==> src/rtl/id_ex_stage.sv <==
// ID/EX pipeline register with the load-use hazard check and a saturating stall counter.
// Latency: every ID_Ex_* output follows its ID input by 1 cycle; Stall/PCWrite/IF_IdWrite are combinational.
// Backpressure: a load-use hazard holds PC and IF/ID for one cycle and loads a bubble; a flush overrides it.
module id_ex_stage #(
    parameter int DATA_W = 32,
    parameter int CNT_W  = 16
) (
    input  logic              clk,
    input  logic              rst,
    input  logic [4:0]        IF_Id_Rs,
    input  logic [4:0]        IF_Id_Rt,
    input  logic              IF_Id_UsesRt,
    input  logic [4:0]        Id_Rd,
    input  logic [DATA_W-1:0] Id_ReadData1,
    input  logic [DATA_W-1:0] Id_ReadData2,
    input  logic [DATA_W-1:0] Id_SignExt,
    input  logic              Id_Valid,
    input  logic              Id_RegWrite,
    input  logic              Id_MemtoReg,
    input  logic              Id_MemRead,
    input  logic              Id_MemWrite,
    input  logic              Id_ALUSrc,
    input  logic              Id_RegDst,
    input  logic [1:0]        Id_ALUOp,
    input  logic              Ex_Flush,
    output logic [4:0]        ID_Ex_Rs,
    output logic [4:0]        ID_Ex_Rt,
    output logic [4:0]        ID_Ex_Rd,
    output logic [DATA_W-1:0] ID_Ex_ReadData1,
    output logic [DATA_W-1:0] ID_Ex_ReadData2,
    output logic [DATA_W-1:0] ID_Ex_SignExt,
    output logic              ID_Ex_RegWrite,
    output logic              ID_Ex_MemtoReg,
    output logic              ID_Ex_MemRead,
    output logic              ID_Ex_MemWrite,
    output logic              ID_Ex_ALUSrc,
    output logic              ID_Ex_RegDst,
    output logic [1:0]        ID_Ex_ALUOp,
    output logic              ID_Ex_Valid,
    output logic              Stall,
    output logic              PCWrite,
    output logic              IF_IdWrite,
    output logic [CNT_W-1:0]  StallCount
);

    typedef struct packed {
        logic              valid;
        logic              regWrite;
        logic              memtoReg;
        logic              memRead;
        logic              memWrite;
        logic              aluSrc;
        logic              regDst;
        logic [1:0]        aluOp;
        logic [4:0]        rs;
        logic [4:0]        rt;
        logic [4:0]        rd;
        logic [DATA_W-1:0] readData1;
        logic [DATA_W-1:0] readData2;
        logic [DATA_W-1:0] signExt;
    } idExReg_t;

    idExReg_t         exReg;
    idExReg_t         exNext;
    logic             rtMatch;
    logic             loadBubble;
    logic [CNT_W-1:0] stallCnt;

    // Only the load's destination (Rt) is compared; $0 is never a real dependency.
    always_comb begin
        rtMatch = (exReg.rt == IF_Id_Rs) | (IF_Id_UsesRt & (exReg.rt == IF_Id_Rt));
        Stall   = ~Ex_Flush & exReg.valid & exReg.memRead & (exReg.rt != 5'd0) & Id_Valid & rtMatch;
    end

    assign PCWrite    = ~Stall;
    assign IF_IdWrite = ~Stall;
    assign loadBubble = Ex_Flush | Stall | ~Id_Valid;

    // A bubble zeroes the specifiers too so forwarding compares against $0 and never fires.
    always_comb begin
        exNext = '0;
        if (!loadBubble) begin
            exNext.valid     = 1'b1;
            exNext.regWrite  = Id_RegWrite;
            exNext.memtoReg  = Id_MemtoReg;
            exNext.memRead   = Id_MemRead;
            exNext.memWrite  = Id_MemWrite;
            exNext.aluSrc    = Id_ALUSrc;
            exNext.regDst    = Id_RegDst;
            exNext.aluOp     = Id_ALUOp;
            exNext.rs        = IF_Id_Rs;
            exNext.rt        = IF_Id_Rt;
            exNext.rd        = Id_Rd;
            exNext.readData1 = Id_ReadData1;
            exNext.readData2 = Id_ReadData2;
            exNext.signExt   = Id_SignExt;
        end
    end

    always_ff @(posedge clk) begin
        if (rst) begin
            exReg <= '0;
        end else begin
            exReg <= exNext;
        end
    end

    always_ff @(posedge clk) begin
        if (rst) begin
            stallCnt <= '0;
        end else if (Stall && (stallCnt != {CNT_W{1'b1}})) begin
            stallCnt <= stallCnt + 1'b1;
        end
    end

    assign ID_Ex_Rs        = exReg.rs;
    assign ID_Ex_Rt        = exReg.rt;
    assign ID_Ex_Rd        = exReg.rd;
    assign ID_Ex_ReadData1 = exReg.readData1;
    assign ID_Ex_ReadData2 = exReg.readData2;
    assign ID_Ex_SignExt   = exReg.signExt;
    assign ID_Ex_RegWrite  = exReg.regWrite;
    assign ID_Ex_MemtoReg  = exReg.memtoReg;
    assign ID_Ex_MemRead   = exReg.memRead;
    assign ID_Ex_MemWrite  = exReg.memWrite;
    assign ID_Ex_ALUSrc    = exReg.aluSrc;
    assign ID_Ex_RegDst    = exReg.regDst;
    assign ID_Ex_ALUOp     = exReg.aluOp;
    assign ID_Ex_Valid     = exReg.valid;
    assign StallCount      = stallCnt;

endmodule

==> config.mk <==
export PLATFORM = asap7
export DESIGN_NAME = id_ex_stage
export DESIGN_NICKNAME = d
export VERILOG_FILES = /design/src/rtl/id_ex_stage.sv
export SDC_FILE = /design/constraint.sdc
export NUM_CORES = 1
export LEC_CHECK = 0
export BUFFER_PORTS_ARGS = -buffer_cell BUFx2_ASAP7_75t_R
export CAP_MARGIN = 20
export CORE_UTILIZATION = 54
export CORNER = WC
export CTS_BUF_LIST = BUFx2_ASAP7_75t_R BUFx4_ASAP7_75t_R BUFx8_ASAP7_75t_R
export CTS_CLUSTER_DIAMETER = 30
export DETAILED_ROUTE_END_ITERATION = 12
export GPL_ROUTABILITY_DRIVEN = 0
export HOLD_SLACK_MARGIN = 2.0
export PLACE_DENSITY = 0.88
export SETUP_SLACK_MARGIN = 10.0
export SLEW_MARGIN = 20
export SYNTH_ARGS = -nofsm -noshare
export SYNTH_HDL_FRONTEND = slang
export SYNTH_SLANG_ARGS = --single-unit
==> constraint.sdc <==
# times in ps, capacitances in fF
create_clock -name clk -period 1280 [get_ports clk]
set_input_delay 64 -clock clk [delete_from_list [all_inputs] [get_ports clk]]
set_output_delay 64 -clock clk [all_outputs]
set_load 0.5 [all_outputs]
# After elaboration in Yosys (flattened, before gate mapping)
# Cells that the tools add are included.
# totals
regBits,136
latchBits,0
ram_bits,0
romBits,0
inputBits,124
elab_cells,35
memories,0
# classes
add_sub_neg,1
n_mul,0
n_div,0
n_lt_le_gt_ge,0
n_eq_ne,3
shifts,0
mux,1
bitwise_logic,12
n_reduce_logical,3
# ops
operator,n
$mux 120,1
$add 16x1->16 const B,1
$ne 16x16->1 const B,1
$eq 5x5->1,2
$and 1x1->1,6
$reduce_bool 5->1,1
$not 1->1,3
$or 1x1->1,3
$reduce_or 2->1,1
$logic_and 1x1->1,1

# Longest topological paths before layout
# depth
ltp_word,9
mapped_depth,9
depth_no_buf,7

# Least setup slack after synthesis
# No wires, ideal clock.
# synth_path
path_type,reg2reg
from,"register stallCnt[1], in the netlist StallCount[1]"
to,"register stallCnt[10], in the netlist StallCount[10]"
setup_time_ps,29.1
t_arrival_ps,465.8
required_ps,1250.9
setup_slack_ps,785.0
path_stages_with_launch,9
cell_sequence,DFFHQNx1 > OR4x1 > OR4x2 > NOR3x2 > OR3x1 > BUFx6f > BUFx12f > OR3x1 > AND3x2
# synth_via
elab_chain_cells,2
word_cells_on_any_way,3
classes_between,add/sub (1); eq/ne (1); reduce/logical (1)
# synth_lines
item,line,text
"start, declared",67,logic [CNT_W-1:0] stallCnt;
"start signal, assigned",112,stallCnt <= stallCnt + 1'b1;
"parallel branches: the longest is 2 deep, another holds $add 16x1->16",--,
# Several ways; the timed one is not identified.
# A chain may end at the register's enable or synchronous reset.

# Worst setup path after layout
# layout_path
from,"register exReg, in the netlist ID_Ex_Rt[2]"
to,"register exReg, in the netlist ID_Ex_Rd[2]"
# layout_via
elab_chain_cells,7
word_cells_on_any_way,11
classes_between,eq/ne (2); bitwise (7); reduce/logical (2)
# layout_lines
item,line,text
"start, declared",63,idExReg_t exReg;
"start signal, assigned",104,exReg <= exNext;
$eq 5x5->1 / $reduce_bool 5->1 (equally long branches),"71, 72",
"$and 1x1->1, on equally long branches","71, 72",
$or 1x1->1 / $and 1x1->1 (equally long branches),"71, 72",
$and 1x1->1 *,72,Stall = ~Ex_Flush & exReg.valid & exReg.memRead & (exReg.rt != 5'd0) & Id_Valid & rtMatch;
$or 1x1->1 * (2 in series),77,assign loadBubble = Ex_Flush | Stall | ~Id_Valid;
$reduce_or 2->1 (no line) *,--,
# Mark *: on every way between the ends. The rest lies on a longest branch, timed or not.

==> results.md <==
- Total CTS buffers: 17
- Status: completed
- Crit path largest cell delay: 130 ps
- Synth Instances: 494
- Initial DRC count: 98
- Crit-path slowest cell: BUFx5
- DR WL M3: 1140 um
- Core area: 136 um^2
- Die Wd: 13.8 um
- P&R area growth vs syn: 49.9%
- Initial core utilization: 55.0%
- Unrepaired setup endpoints after global routing: false
- P per Cell Area: 1860 nW/um^2
- Sequential fraction of the synthesis area: 53.0%
- Max Cap Viol: 0
- Max-slew violations: 0
- CTS H-tree lvls: 4
- Clock Skew: 7.74 ps
- Critical Path Start: ID_Ex_Rt[2]$_SDFF_PP0_
- F_max: 1520 MHz
- Number of global-route vias before repair: 5,694
- Worst min path class: primary input to flip-flop
- Worst VDD drop: 1190 uV
- Worst Path Buf+Inv: 2
- Critical Path Source Type: flip-flop
- CTS Root Cell: BUFx4
- Synth warn: 1
- Post-DRT Antenna Nets: 0
- Grt ovf: 0
- Most common flop cell mapped by yosys: DFFHQNx1
- M4 Wirelength: 264 um
- Buffers on Ports: 262
- Row count: 43
- WS Path Type: flip-flop to flip-flop
- Die height: 13.8 um
- Final nets: 1,090
- Sequence of cells on the critical path: XNOR2x2 -> OR5x1 -> OA21x2 -> NOR2x2 -> INVx4 -> AND4x2 -> BUFx5 -> AND2x2
- Inserted Diodes: 0
- Share of layout cells above drive strength 1: 67.3%
- Worst hold start: Id_SignExt[28]
- Clk Latency, worst-skew pair: 113 ps
- Crit path max-delay family: simple AND/OR/NAND/NOR gates
- Worst rel slew slack: 21.7%
- Endpoint class of the critical path: flip-flop
- DRC: 0
- Pleak: 1690 nW
- DP HPWL: 1270 um
- Worst slew pin tran: 251 ps
- Die Footprint: 190 um^2
- Final period util: 51.5%
- Via count: 6,115
- Mapped cell area: 74.8 um^2
- Tmin final: 659 ps
- Cell Area, Placed: 92.5 um^2
- Total GRT Usage: 12.0%
- Worst reg2reg path startpoint: ID_Ex_Rt[2]$_SDFF_PP0_
- Final hold viol count: 0
- Clock Path Buffers: 2
- Ys async rst share: 0%
- Final Instance Area: 112 um^2
- First-pass GRT wire length: 2860 um
- Post-route setup TNS: 0 ps
- Synth Area per Inst: 0.151 um^2
- Pin count of the biggest net entering global routing: 70
- Wire length on M2: 670 um
- Finish-stage setup viols: 0
- Drt total wl: 2220 um
- CP max FO: 69
- WP data arrival: 749 ps
- Register bit total from synthesis: 136
- DR pass1 iterations: 4
- Clk slew on worst S/H paths: 24 ps
- Wirelength per Cell: 2.08 um
- Num ports: 263
- CTS sink count: 136
- Fill cells: 438
- CTS tree: built
- Yosys cell types: 30
- DR vias/cell: 5.75
- Syn nets: 618
- Crit path required time: 1371 ps
[flip-flops by register name, summed over array words and instances, names as in the netlist]
signal	flops
ID_Ex_ALUOp	2
ID_Ex_ALUSrc	1
ID_Ex_MemRead	1
ID_Ex_MemWrite	1
ID_Ex_MemtoReg	1
ID_Ex_Rd	5
ID_Ex_ReadData1	32
ID_Ex_ReadData2	32
ID_Ex_RegDst	1
ID_Ex_RegWrite	1
ID_Ex_Rs	5
ID_Ex_Rt	5
ID_Ex_SignExt	32
ID_Ex_Valid	1
StallCount	16
[Yosys cell counts, types with 2 or more instances]
cell type	instances	share of area, %
INVx1	140	8.2
DFFHQNx1	136	53
AND2x4	100	19
AND2x2	20	2.3
BUFx12f	12	4.2
BUFx2	10	0.97
XNOR2x2	10	2.1
OR3x1	9	1.1
AO21x1	6	0.70
OA211x2	6	0.94
OAI21x1	6	0.94
NOR2x1	4	0.47
OR2x2	4	0.47
OR4x1	4	0.55
OR5x1	4	0.62
AOI21x1	3	0.47
NAND2x1	3	0.35
AND3x1	2	0.23
AND3x2	2	0.27
AND5x1	2	0.31
NOR3x2	2	0.78
[where the power goes]
part           leakage, nW  internal (mW)  switching [mW]  total [mW]
Combinational         1270         0.0169         0.00928      0.0274
Sequential             353          0.102        0.000944       0.103
Clock                 72.4         0.0419          0.0362      0.0782
Total                 1690          0.161          0.0464       0.209
[area by class of cell]
| class | count | area, um^2 | area share (%) |
|---|---|---|---|
| sequential | 136 | 39.7 | 35.4 |
| timing repair buffer | 477 | 34.8 | 31.1 |
| clock inverter | 9 | 0.612 | 0.546 |
| tap | 86 | 2.51 | 2.24 |
| multi-input combinational | 193 | 24.8 | 22.1 |
| clock buffer | 22 | 3.47 | 3.10 |
| inverter | 141 | 6.21 | 5.54 |
[worst reg2reg max path, stage delays in order (launching register included)]
cell and delay (ps):
DFFHQNx1 102, XNOR2x2 54, OR5x1 31, OA21x2 49, NOR2x2 30, INVx4 20, AND4x2 108, BUFx5 134
AND2x2 108
[kinds of logic (layout without fill, tap and decap cells)]
| logic type | after synthesis | after routing | synth area share [%] |
|---|---|---|---|
| xor+xnor | 11 | 11 | 2.36 |
| buf+inv | 165 | 649 | 13.8 |
| simple gates | 159 | 159 | 27.4 |
| compound gates | 23 | 23 | 3.37 |
| flops | 136 | 136 | 53.0 |
[path summary, 6_finish.rpt]
kind,endpoint,slack (ps),cells past startpoint
max,ID_Ex_Rd[2]$_SDFF_PP0_,621,8
min,ID_Ex_SignExt[28]$_SDFF_PP0_,10,3
max reg2reg,ID_Ex_Rd[2]$_SDFF_PP0_,621,8
min reg2reg,StallCount[15]$_SDFFE_PP0P_,97,1
[metal layers]
layer	part of all wire (%)	track usage, %
M7	0	0
M6	0	0
M5	6.3	5.47
M4	12	6.05
M3	51	25.4
M2	30	21.9
[per-stage QoR]
step | power, mW | hold slack [ps] | util, % | std cells | worst slack (ps)
finish | 0.209 | 9.80 | 82.4 | 1064 | 621
floorplan | 0.116 | 72.8 | - | 494 | 785
global route | 0.213 | 0.149 | 82.4 | 1064 | 602
detailed placement | 0.124 | 95.6 | 68.0 | 820 | 651
global placement | 0.124 | 92.2 | 68.0 | 820 | 661
CTS | 0.203 | 2.44 | 77.5 | 973 | 650
[what timing repair did]
item / CTS / global route
setup buffers: 0 / 0
endpoints found under the hold margin: 123 / 91
resized for setup: 0 / 0
hold buffers: 122 / 91
[layout by cell type (no fill, tap or decap), types with 6 or more instances in the layout]
| cell | Yosys | routed |
|---|---|---|
| AO21x1 | 6 | 6 |
| INVx1 | 140 | 140 |
| XNOR2x2 | 10 | 10 |
| OA211x2 | 6 | 6 |
| BUFx2 | 10 | 478 |
| AND2x4 | 100 | 100 |
| AND2x2 | 20 | 20 |
| DFFHQNx1 | 136 | 136 |
| OR3x1 | 9 | 9 |
| BUFx8 | 0 | 18 |
| OAI21x1 | 6 | 6 |
Note: power is estimated with default switching activity, not from simulation.
